File: src/rtl/decentering.sv
// Decentering stage: adds per-frame latched channel means back onto signed samples
// and saturates the result into the unsigned DATA_W range, NUM_SAMPLES per frame.
module decentering #(
    parameter int unsigned DATA_W      = 26,
    parameter int unsigned NUM_SAMPLES = 1024,
    parameter int unsigned CNT_W       = 14
) (
    input  logic              clk,
    input  logic              rst,
    input  logic              GO,
    input  logic [DATA_W-1:0] mean1,
    input  logic [DATA_W-1:0] mean2,
    input  logic [DATA_W-1:0] mean3,
    input  logic [DATA_W-1:0] mean4,
    input  logic              in_valid,
    output logic              in_ready,
    input  logic [DATA_W-1:0] x1_in,
    input  logic [DATA_W-1:0] x2_in,
    input  logic [DATA_W-1:0] x3_in,
    input  logic [DATA_W-1:0] x4_in,
    output logic              out_valid,
    input  logic              out_ready,
    output logic [DATA_W-1:0] x1_out,
    output logic [DATA_W-1:0] x2_out,
    output logic [DATA_W-1:0] x3_out,
    output logic [DATA_W-1:0] x4_out,
    output logic              busy,
    output logic              done,
    output logic              sat_flag
);
    localparam int unsigned SUM_W = DATA_W + 2;
    localparam int unsigned NCH   = 4;

    typedef enum logic [2:0] {
        S_IDLE  = 3'd0,
        S_LOAD  = 3'd1,
        S_RUN   = 3'd2,
        S_DRAIN = 3'd3,
        S_DONE  = 3'd4
    } state_t;

    state_t            state;
    state_t            state_nx;
    logic [CNT_W-1:0]  count;
    logic [DATA_W-1:0] mean_q  [NCH];
    logic [DATA_W-1:0] x_in_a  [NCH];
    logic [DATA_W-1:0] x_out_q [NCH];
    logic [SUM_W-1:0]  sum_c   [NCH];
    logic [DATA_W-1:0] res_c   [NCH];
    logic [NCH-1:0]    sat_c;
    logic              accept;
    logic              go_accept;
    logic              out_fire;
    logic              last_accept;

    assign x_in_a[0] = x1_in;
    assign x_in_a[1] = x2_in;
    assign x_in_a[2] = x3_in;
    assign x_in_a[3] = x4_in;
    assign x1_out    = x_out_q[0];
    assign x2_out    = x_out_q[1];
    assign x3_out    = x_out_q[2];
    assign x4_out    = x_out_q[3];

    assign accept      = in_valid & in_ready;
    assign go_accept   = (state == S_IDLE) & GO;
    assign out_fire    = out_valid & out_ready;
    assign last_accept = accept & (count == CNT_W'(NUM_SAMPLES - 1));

    // Signed sample plus unsigned mean in a two-bit-wider signed sum, then clamp.
    always_comb begin
        for (int i = 0; i < NCH; i++) begin
            sum_c[i] = {{2{x_in_a[i][DATA_W-1]}}, x_in_a[i]} + {2'b00, mean_q[i]};
            if (sum_c[i][SUM_W-1]) begin
                res_c[i] = '0;
                sat_c[i] = 1'b1;
            end else if (sum_c[i][DATA_W]) begin
                res_c[i] = '1;
                sat_c[i] = 1'b1;
            end else begin
                res_c[i] = sum_c[i][DATA_W-1:0];
                sat_c[i] = 1'b0;
            end
        end
    end

    always_ff @(posedge clk) begin
        if (rst) begin
            state <= S_IDLE;
        end else begin
            state <= state_nx;
        end
    end

    always_comb begin
        state_nx = state;
        case (state)
            S_IDLE:  if (GO) state_nx = S_LOAD;
            S_LOAD:  state_nx = S_RUN;
            S_RUN:   if (last_accept) state_nx = S_DRAIN;
            S_DRAIN: if (!out_valid || out_ready) state_nx = S_DONE;
            S_DONE:  state_nx = S_IDLE;
            default: state_nx = S_IDLE;
        endcase
    end

    // Single output register stage: accept is allowed whenever it is empty or draining.
    always_comb begin
        in_ready = 1'b0;
        busy     = 1'b0;
        done     = 1'b0;
        case (state)
            S_LOAD:  busy = 1'b1;
            S_RUN: begin
                busy     = 1'b1;
                in_ready = ~out_valid | out_ready;
            end
            S_DRAIN: busy = 1'b1;
            S_DONE:  done = 1'b1;
            default: ;
        endcase
    end

    always_ff @(posedge clk) begin
        if (rst) begin
            count     <= '0;
            out_valid <= 1'b0;
            sat_flag  <= 1'b0;
            for (int i = 0; i < NCH; i++) begin
                mean_q[i]  <= '0;
                x_out_q[i] <= '0;
            end
        end else begin
            if (go_accept) begin
                count     <= '0;
                sat_flag  <= 1'b0;
                mean_q[0] <= mean1;
                mean_q[1] <= mean2;
                mean_q[2] <= mean3;
                mean_q[3] <= mean4;
            end
            if (accept) begin
                count     <= count + CNT_W'(1);
                out_valid <= 1'b1;
                for (int i = 0; i < NCH; i++) begin
                    x_out_q[i] <= res_c[i];
                end
                if (|sat_c) begin
                    sat_flag <= 1'b1;
                end
            end else if (out_fire) begin
                out_valid <= 1'b0;
            end
        end
    end

endmodule
File: config.mk
export PLATFORM = ihp-sg13g2
export DESIGN_NAME = decentering
export DESIGN_NICKNAME = d
export VERILOG_FILES = /design/src/rtl/decentering.sv
export SDC_FILE = /design/constraint.sdc
export NUM_CORES = 1
export LEC_CHECK = 0
export BUFFER_PORTS_ARGS = -buffer_cell sg13g2_buf_2
export CORE_MARGIN = 24
export CORE_UTILIZATION = 40
export DETAILED_ROUTE_END_ITERATION = 6
export GPL_TIMING_DRIVEN = 0
export SYNTH_ARGS = -nofsm -noshare
export SYNTH_HDL_FRONTEND = slang
export SYNTH_SLANG_ARGS = --single-unit
File: constraint.sdc
create_clock -name clk -period 2.8 [get_ports clk]
set_input_delay 0.28 -clock clk [delete_from_list [all_inputs] [get_ports clk]]
set_output_delay 0.28 -clock clk [all_outputs]
set_load 0.03 [all_outputs]
# --- Word level (Yosys, flattened, before mapping) ---
# Memory sizes are Yosys's and may differ from the RTL's.
# Index checks and enable logic that the tools add are counted.
# W data, S select, Z words.
word_totals:
  mem_bits_ro: 0
  register_bits: 19
  n_memories: 2
  input_bits: 213
  ramBits: 208
  elab_cells: 87
  latchBits: 0
op_classes:
  n_lt_le_gt_ge: 0
  add_sub_neg: 5
  n_reduce_logical: 8
  div_mod_pow: 0
  n_shift: 0
  muxes: 46
  n_mul: 0
  bitwise_logic: 14
  n_eq_ne: 8
mem_list:
  columns: ["name", "depth", "width", "read_ports", "rd_ports_with_merged_regs", "write_ports", "line_no", "rtl"]
  rows:
  - ["mean_q", 4, 26, 4, 0, 4, "45", "logic [DATA_W-1:0] mean_q [NCH];"]
  - ["x_out_q", 4, 26, 4, 0, 4, "47", "logic [DATA_W-1:0] x_out_q [NCH];"]
op_table:
  columns: ["op", "count"]
  rows:
  - ["$mux W26", 16]
  - ["$add A26 B27 Y28", 4]
  - ["$mux W14", 2]
  - ["$mux W1", 24]
  - ["$add A14 B1 Y14 const B", 1]
  - ["$eq A14 B10 Y1 const B", 1]
  - ["$pmux W3 S4", 1]
  - ["$mux W3", 3]
  - ["$or A1 B1 Y1", 9]
  - ["$eq A3 B2 Y1 const B", 2]
  - ["$ne A2 B2 Y1 const B", 3]
  - ["$and A1 B1 Y1", 4]
  - ["$reduce_bool A2 Y1", 2]
  - ["$reduce_or A4 Y1", 1]
  - ["$eq A3 B1 Y1 const B", 1]
  - ["$eq A3 B3 Y1 const B", 1]
  - ["$logic_not A3 Y1", 1]
  - ["$reduce_and A3 Y1", 1]
  - ["$reduce_or A3 Y1", 1]
  - ["$logic_not A1 Y1", 1]
  - ["$logic_or A1 B1 Y1", 1]
  - ["$not A1 Y1", 1]

# --- Logic depth before layout (Yosys ltp) ---
# Gate-level depths: netlist of the first run.
depth:
  depth_word: 8
  mapped_depth: 19

# --- Worst setup path after synthesis of the first run ---
# No wires, ideal clock.
synth_path:
  path_kind: "input to register"
  from: "input x1_in[3]"
  to: "memory x_out_q[0][10]"
  t_arrival_ps: 2096
  path_buffers: 6
  path_slack_ps: 585
  t_required_ps: 2681
  path_stages: 18
  setup_ps: 119
  path_cell_list: "buf_4 -> a21o_1 -> a221oi_1 -> a221oi_1 -> buf_2 -> or4_1 -> and2_1 -> o21ai_1 -> buf_4 -> a221oi_1 -> nor3_1 -> o21ai_1 -> buf_2 -> mux2_1 -> buf_8 -> buf_4 -> a21oi_1 -> a21o_1"
synth_rtl:
  columns: ["item", "line_no", "rtl"]
  rows:
  - ["start, declared", "17", "input logic [DATA_W-1:0] x1_in,"]
  - ["end, declared", "47", null]

==> results of run 1 <==
[power breakdown]
group	switching [mW]	internal, mW	total [mW]
Clock	1.05	1.94	3.00
Sequential	0.0445	4.58	4.63
Combinational	0.718	0.493	1.21
Total	1.82	7.02	8.84
[layer usage]
layer | track usage | part of all wire
Metal2 | 0.226 | 0.52
Metal3 | 0.154 | 0.45
Metal4 | 0 | 0.026
Metal5 | 0 | 0.0018
[final timing paths]
kind                                              startpoint  slack, ps                           end
worst max register to register    mean_q[0][3]$_SDFFCE_PN0P_        210   x_out_q[0][4]$_SDFFCE_PP0P_
worst min-delay path                                mean2[7]        150    mean_q[1][7]$_SDFFCE_PN0P_
worst min register to register  x_out_q[0][14]$_SDFFCE_PP0P_        290  x_out_q[0][14]$_SDFFCE_PP0P_
worst max-delay path              mean_q[0][3]$_SDFFCE_PN0P_        210   x_out_q[0][4]$_SDFFCE_PP0P_
[placed cells by master (no fill, tap or decap), types with 21 or more instances in the layout]
master    Yosys  final
a21o_1      130    130
a21oi_1     273    272
a221oi_1     32     32
a22oi_1      26     26
and2_1       46     46
buf_1       173    245
buf_16        0     33
buf_2        27    314
buf_4        26     27
dfrbpq_1    227    227
inv_1        62     62
nand2_1     307    307
nand3_1      21     21
nor2_1      114    114
nor3_1       24     24
o21ai_1     105    105
or2_1        27     27
tiehi         1    227
xnor2_1     124    124
xor2_1       48     48
[worst min-delay path, cell delays in order]
cell,delay [ps]
buf_2,60
nand2_1,30
a21oi_1,50
[flip-flops by register name (all words and copies together), names as in the netlist]
| register | count |
|---|---|
| mean_q | 104 |
| count | 14 |
| sat_flag | 1 |
| out_valid | 1 |
| x_out_q | 104 |
| state | 3 |
[metrics by stage]
stage | utilization | hold WS [ps] | cell area, um2
after global placement | 0.467 | 280 | 31200
after global routing | 0.502 | 107 | 33500
after detailed placement | 0.474 | 283 | 31700
final | 0.502 | 146 | 33500
after CTS | 0.500 | 112 | 33400
after floorplan | - | 286 | 28600
[cell type report]
type                    count  share of cell area
multi-input cells        1368               0.402
flip-flops and latches    227               0.332
repair buffers            360              0.0938
plain buffers             234              0.0617
clock buffers              42              0.0510
tie cells                 227              0.0492
inverters                  62              0.0101
[timing repair]
item,CTS,global route
endpoints found under the setup margin,0,65
resized for setup,0,12
setup buffers,0,12
[kinds of logic after synthesis]
kind of cell           synth area share
AO/OA/AOI/OAI                     0.217
flip-flops                        0.412
buffers and inverters            0.0891
other                          0.000269
multiplexers                    0.00202
XOR/XNOR                         0.0925
AND/OR/NAND/NOR                   0.187
==> results.cfg, run 1 <==
[run_status]
status = completed

[place]
dp_hpwl_mm = 57.4
place.gp.congestion = 0.560
port_buffers = 278
placed_cells = 2466
pre_cts_ws_ps = -44.6

[worst_hold_path]
hold_class = in -> reg
whs_path_depth = 3

[cells_and_area]
fill_cells = 4029
num_antenna_cells = 0
drive_gt1_frac = 0.158
multiInputGateArea_um2 = 13500
seqCellArea_um2 = 11100
fin_cells = 2520
areaGrowthSynthToFinish_pct = 24.1
nets = 2731

[die]
tap_cells = 0
design.die.area_um2 = 94700
io_pins = 322
start_util = 0.404
chipHeight_um = 308
rows = 68
coreArea_um2 = 66700
dieWidth_um = 308

[detailed_routing]
wirelength_mm = 69.4
ant_nets = 0
drc = 0
drtIter0Drc = 808
num_vias = 14200
firstDrtPassIters = 5
viasPerCell = 5.64
wire_per_inst_um = 27.5
dr_wl_metal3_mm = 31.2
drt-metal2-wl_mm = 36.2
wl_metal4_mm = 1.83

[sta]
finalCritPeriodShare = 0.925
max_slew_margin = 0.812
hold_violations = 0
fmax_ghz = 0.386
setup_violations = 0
drv_fanout = 0
skew_ps = 8.56
max_slew.worst_pin.slew_ps = 470
setup_ws_ps = 210
drv_slew = 0
tns_ps = 0
period_minus_slack_ps = 2590

[power_and_ir_drop]
power_mw = 8.84
p_leak_nw = 2240
power.density_nw_per_um2 = 264
vdd_drop_max_v = 0.00804

[logic_synthesis]
ys_ff_latch = 227
synth-seq-area-share = 0.412
synthesis.area_um2 = 27000
syn_inst = 1892
synth_top_area_frac = 0.412
synth.avg_cell_area_um2 = 14.3
synth_flop_cell = dfrbpq_1
yosys_warnings = 1
synth_area_leader_cell = dfrbpq_1
yosys-top-cells-area = dfrbpq_1 (41%), a21oi_1 (9.2%), nand2_1 (8.3%), xnor2_1 (6.7%), a21o_1 (6.1%)
synthDistinctLibCells = 34
synthTopCellsByCount = nand2_1 (307), a21oi_1 (273), dfrbpq_1 (227)
yosysMostFrequentCell = nand2_1

[grt]
grt_usage = 0.0934
antenna_found_initial = 0
grt_pass1_vias = 14100
grt_max_degree = 9
gr-total-overflow = 0
grt_pass1_wl_mm = 102

[critical_path]
start_kind = flip-flop
critical_path_buf_inv_count = 8
path_class = reg -> reg
worstSetupPathDepth = 20
crit_path_cell_trace = buf_4 > a21o_1 > a221oi_1 > a221oi_1 > buf_2 > or4_1 > and2_1 > o21ai_1 > buf_4 > a221oi_1 > buf_1 > o21ai_1 > o21ai_1 > buf_2 > mux2_1 > buf_8 > buf_4 > buf_2 > a21oi_1 > a21o_1
path_delay_family = compound AO/OA/AOI/OAI gates
cp_slowest_cell = or4_1
end_kind = flip-flop
slowest_delay_ps = 210
critPathArrivalTime_ps = 2770
critPathRequiredTime_ps = 2990
r2r_cells = 20
critPathMaxFanout = 8

[clock_network]
cts_hold_repair.buffers = 0
clk_path_buf_depth = 3
worstSkewPairLatency_ps = 300
numCtsBuffers = 38
cts_tree = built
htreeDepth = 3
clock-sinks = 227
clk_pin_slew_worst_paths_ps = 30
root_buffer = buf_8

[flow_run]
drv_cap = 0
Note: power is estimated with default switching activity, not from simulation.
==> run 2: changes to the inputs <==
clock period = 2.6 ns   (was 2.8 ns; I/O delays follow)
==> run 2 against run 1 <==
  * Global-route usage barely moved
  * Sequential power rose by 7.8%
  * Sequential share of layout area fell by 0.33 points
  * Via count rose by 0.70%
==> results.cfg, run 2 (synthesis gave the netlist of run 1 again) <==
[flow_run]
drv_cap = 0

[sta]
drv_slew = 0
max_slew.worst_pin.slew_ps = 468
period_minus_slack_ps = 2460
setup_violations = 0
finalCritPeriodShare = 0.946
max_slew_margin = 0.813
fmax_ghz = 0.407
drv_fanout = 0
hold_violations = 0
skew_ps = 8.88
setup_ws_ps = 141

[place]
dp_hpwl_mm = 57.4
port_buffers = 278
place.gp.congestion = 0.560
post_dp_cell_area_um2 = 31700
placed_cells = 2466
pre_cts_ws_ps = -225

[clock_network]
root_buffer = buf_8
cts_tree = built
clock-sinks = 227
worstSkewPairLatency_ps = 310
htreeDepth = 3
cts_hold_repair.buffers = 0
clk_pin_slew_worst_paths_ps = 30
numCtsBuffers = 38
clk_path_buf_depth = 3

[detailed_routing]
viasPerCell = 5.64
num_vias = 14300
wire_per_inst_um = 27.6
drt-metal2-wl_mm = 36.4
wl_metal4_mm = 2.15
drc = 0
dr_wl_metal3_mm = 31.5
wirelength_mm = 70.1
drtIter0Drc = 892
ant_nets = 0
firstDrtPassIters = 5

[critical_path]
critical_path_buf_inv_count = 6
crit_path_cell_trace = buf_4 > xnor2_1 > nor3_2 > a221oi_1 > a221oi_1 > o21ai_1 > a221oi_1 > buf_4 > nor4_1 > nor4_2 > and2_1 > buf_1 > a21oi_2 > buf_8 > buf_4 > buf_4 > a21oi_1 > a21o_1
end_kind = flip-flop
critPathRequiredTime_ps = 2780
critPathArrivalTime_ps = 2640
cp_slowest_cell = a221oi_1
crit_top_cell = buf_4
path_delay_family = compound AO/OA/AOI/OAI gates
path_class = reg -> reg
start_kind = flip-flop
slowest_delay_ps = 220
critPathMaxFanout = 8

[worst_hold_path]
hold_class = in -> reg

[power_and_ir_drop]
power_mw = 9.55
p_seq_frac = 0.522
p_sw_mw = 1.97
clockPowerShare = 0.338
vdd_drop_max_v = 0.00866
swShare = 0.206
pwr-share-comb = 0.140
power.density_nw_per_um2 = 282
intPower_mw = 7.58
p_leak_nw = 2220

[cells_and_area]
design_area_um2 = 33800
nets = 2747
num_antenna_cells = 0
utilization = 0.507
fin_cells = 2536
drive_gt1_frac = 0.168
layout_common_cells = buf_2 (307), nand2_1 (307), buf_1 (257)
areaGrowthSynthToFinish_pct = 25.4
top_regs = mean_q x104, x_out_q x104, count x14

[grt]
grt_usage = 0.0936
antenna_found_initial = 0
grt_pass1_wl_mm = 102
grt_pass1_vias = 14100
grt_max_degree = 9
gr-total-overflow = 0

[die]
io_pins = 322
dieWidth_um = 308
start_util = 0.404
chipHeight_um = 308
rows = 68
design.die.area_um2 = 94700
coreArea_um2 = 66700
tap_cells = 0

[run_status]
status = completed
[run 2: layer usage]
| layer | share of wire | vias to the layer above | GRT usage |
|---|---|---|---|
| Metal5 | 0.000086 | - | 0 |
| Metal4 | 0.031 | 2 | 0 |
| Metal1 | - | 7482 | - |
| Metal3 | 0.45 | 342 | 0.154 |
| Metal2 | 0.52 | 6479 | 0.227 |
[run 2: final timing paths]
path / cells past startpoint / slack [ps] / start / endpoint
max: 18 / 140 / mean_q[3][11]$_SDFFCE_PN0P_ / x_out_q[3][22]$_SDFFCE_PP0P_
min: 3 / 130 / mean2[7] / mean_q[1][7]$_SDFFCE_PN0P_
max reg2reg: 18 / 140 / mean_q[3][11]$_SDFFCE_PN0P_ / x_out_q[3][22]$_SDFFCE_PP0P_
min reg2reg: 2 / 290 / x_out_q[0][14]$_SDFFCE_PP0P_ / x_out_q[0][14]$_SDFFCE_PP0P_
[run 2: stage by stage]
stage	hold WS (ps)	TNS, ps
CTS	92.0	0
global placement	280	-60.8
global route	87.2	-139
detailed placement	283	-8830
finish	126	0
floorplan	286	0
[run 2: area by class of cell]
type	count	area [um2]
Sequential cell	227	11100
Clock buffer	42	1710
Fill cell	4013	32900
Multi-Input combinational cell	1368	13600
Timing Repair Buffer	380	3390
Tie cell	227	1650
Inverter	62	337
Buffer	230	2050
[run 2: repair_timing]
item                                   CTS  global route
setup buffers                            3            30
setup endpoints to repair               58            78
pin swaps                                3            30
endpoints found under the hold margin    0             0
gates resized for setup                 12            52
[run 2: worst min-delay path, cell delays in order]
cell     delay (ps)
buf_2            60
nand2_1          30
a21oi_1          50
[run 2: power groups by stage]
stage	logic (mW)	clock network (mW)	registers, mW
2_1_floorplan	0.833	0	5.05
3_3_place_gp	1.22	0	5.02
3_5_place_dp	1.29	0	5.02
4_1_cts	1.30	3.27	4.98
5_1_grt	1.48	3.41	4.99
6_report	1.33	3.23	4.99
==> run 3: changes to the inputs <==
CORE_MARGIN = unset   (was 24)
==> run 3 against run 2 <==
  * Clock power hardly changed
  * Combinational power hardly changed
  * Setup slack worse by 87 ps
  * Count of clock-buffer cells in the layout stayed put
  * Worst hold slack worse by 0.58 ps
  * Die area is 8.3% lower
  * Sequential share of layout area is 0.070 points lower
  * Global-route usage is 0.60 points higher
  * Cell area is 0.21% higher
  * Non-clock buffer count is 1 lower
  * Wire length is 3.9% lower
  * Critical endpoint is now x_out_q[0][16]$_SDFFCE_PP0P_
==> results.cfg, run 3 (synthesis gave the netlist of run 1 again) <==
[die]
start_util = 0.405
design.die.area_um2 = 86900
rows = 68
dieWidth_um = 295
chipHeight_um = 295
coreArea_um2 = 66600
io_pins = 322
tap_cells = 0

[power_and_ir_drop]
pwr-share-comb = 0.141
vdd_drop_max_v = 0.00734
p_seq_frac = 0.521
p_leak_nw = 2210
swShare = 0.206
clockPowerShare = 0.338
intPower_mw = 7.59
power.density_nw_per_um2 = 282
p_sw_mw = 1.97

[clock_network]
clk_pin_slew_worst_paths_ps = 30
worstSkewPairLatency_ps = 310
cts_hold_repair.buffers = 0
htreeDepth = 3
clock-sinks = 227
cts_tree = built
clk_path_buf_depth = 3
numCtsBuffers = 38
root_buffer = buf_8

[critical_path]
critPathMaxFanout = 8
reg2reg_from = mean_q[0][1]$_SDFFCE_PN0P_
path_class = reg -> reg
cp_slowest_cell = a221oi_1
r2r_cells = 18
critPathCapture = x_out_q[0][16]$_SDFFCE_PP0P_
worstSetupPathDepth = 18
end_kind = flip-flop
critPathArrivalTime_ps = 2730
reg2reg_slack_ps = 50
start_kind = flip-flop
critPathRequiredTime_ps = 2790
path_delay_family = compound AO/OA/AOI/OAI gates
slowest_delay_ps = 270
regToRegEndpoint = x_out_q[0][16]$_SDFFCE_PP0P_
critical_path_buf_inv_count = 6
crit_path_cell_trace = a22oi_1 > or3_1 > a221oi_1 > buf_2 > or4_1 > and2_1 > o21ai_1 > buf_4 > a221oi_1 > nor3_1 > o21ai_1 > buf_2 > mux2_1 > buf_8 > buf_16 > buf_16 > a21oi_1 > a21o_1
crit_start = mean_q[0][1]$_SDFFCE_PN0P_

[run_status]
status = completed

[grt]
grt_usage = 0.0995
grt_pass1_vias = 14400
grt_max_degree = 9
antenna_found_initial = 0
gr-total-overflow = 0
grt_pass1_wl_mm = 100

[sta]
fmax_ghz = 0.393
finalCritPeriodShare = 0.979
fin_hold_ws_ps = 125
skew_ps = 9.85
max_slew.worst_pin.slew_ps = 426
rsz0062_at_grt = true
max_slew_margin = 0.830
hold_violations = 0
drv_fanout = 0
period_minus_slack_ps = 2550
drv_slew = 0
setup_violations = 0

[cells_and_area]
num_antenna_cells = 0
multiInputGateArea_um2 = 13600
layout_common_cells = buf_2 (312), nand2_1 (307), buf_1 (254), a21oi_1 (254), tiehi (227)
top_regs = mean_q x104, x_out_q x104, count x14
drive_gt1_frac = 0.168
fin_cells = 2535
final_common_cell = buf_2
seqCellArea_um2 = 11100
fill_cells = 3989
areaGrowthSynthToFinish_pct = 25.7
nets = 2746

[detailed_routing]
num_vias = 14200
drtIter0Drc = 804
firstDrtPassIters = 5
wire_per_inst_um = 26.6
viasPerCell = 5.59
wirelength_mm = 67.4
ant_nets = 0
drc = 0

[place]
placed_cells = 2466
dp_hpwl_mm = 54.9
port_buffers = 278
place.gp.congestion = 0.552

[worst_hold_path]
hold_class = in -> reg
whs_path_depth = 3

[flow_run]
drv_cap = 0
-- run 3: layer usage --
| layer | up-vias | wire length (um) | track usage |
|---|---|---|---|
| Metal5 | - | 6 | 0 |
| Metal4 | 4 | 1990 | 0.00202 |
| Metal3 | 312 | 30400 | 0.166 |
| Metal2 | 6360 | 34900 | 0.237 |
| Metal1 | 7487 | - | - |
-- run 3: tightest hold or removal path, delay by kind of cell --
kind | cells | cell delay [ps]
AO/OA/AOI/OAI | 1 | 50
buffers and inverters | 1 | 60
AND/OR/NAND/NOR | 1 | 30
-- run 3: area by class of cell --
| cell class | instances | area share |
|---|---|---|
| multi-input combinational | 1368 | 0.400 |
| sequential | 227 | 0.328 |
| timing repair buffer | 376 | 0.100 |
| buffer | 233 | 0.0628 |
| clock buffer | 42 | 0.0504 |
| tie | 227 | 0.0486 |
| inverter | 62 | 0.00995 |
-- run 3: worst min-delay path by stage --
| stage | from | end |
|---|---|---|
| after floorplan | mean_q[0][16]$_SDFFCE_PN0P_ | mean_q[0][16]$_SDFFCE_PN0P_ |
| after global placement | x_out_q[0][14]$_SDFFCE_PP0P_ | x_out_q[0][14]$_SDFFCE_PP0P_ |
| after detailed placement | x_out_q[0][14]$_SDFFCE_PP0P_ | x_out_q[0][14]$_SDFFCE_PP0P_ |
| after CTS | mean2[7] | mean_q[1][7]$_SDFFCE_PN0P_ |
| after global routing | mean4[15] | mean_q[3][15]$_SDFFCE_PN0P_ |
| final | mean2[7] | mean_q[1][7]$_SDFFCE_PN0P_ |
-- run 3: per-stage QoR --
| stage | total power [mW] | util | setup TNS, ps | cell area [um2] | setup WS [ps] |
|---|---|---|---|---|---|
| floorplan | 5.89 | - | 0 | 28600 | 405 |
| global placement | 6.24 | 0.468 | -41.5 | 31200 | -21.4 |
| detailed placement | 6.31 | 0.475 | -7190 | 31700 | -201 |
| CTS | 9.56 | 0.501 | 0 | 33400 | 4.05 |
| global route | 9.91 | 0.509 | -2170 | 33900 | -113 |
| finish | 9.57 | 0.509 | 0 | 33900 | 54.4 |
-- run 3: power groups by stage --
stage / clock, mW / sequential (mW) / combinational (mW)
6_report: 3.23 / 4.98 / 1.35
3_5_place_dp: 0 / 5.02 / 1.29
3_3_place_gp: 0 / 5.02 / 1.22
2_1_floorplan: 0 / 5.05 / 0.833
4_1_cts: 3.28 / 4.98 / 1.30
5_1_grt: 3.41 / 4.99 / 1.50
-- run 3: what timing repair did --
action | 4_1_cts | 5_1_grt
setup buffers | 3 | 25
setup endpoints to repair | 51 | 73
resized for setup | 6 | 53
pin swaps | 3 | 27
cloned | 0 | 0
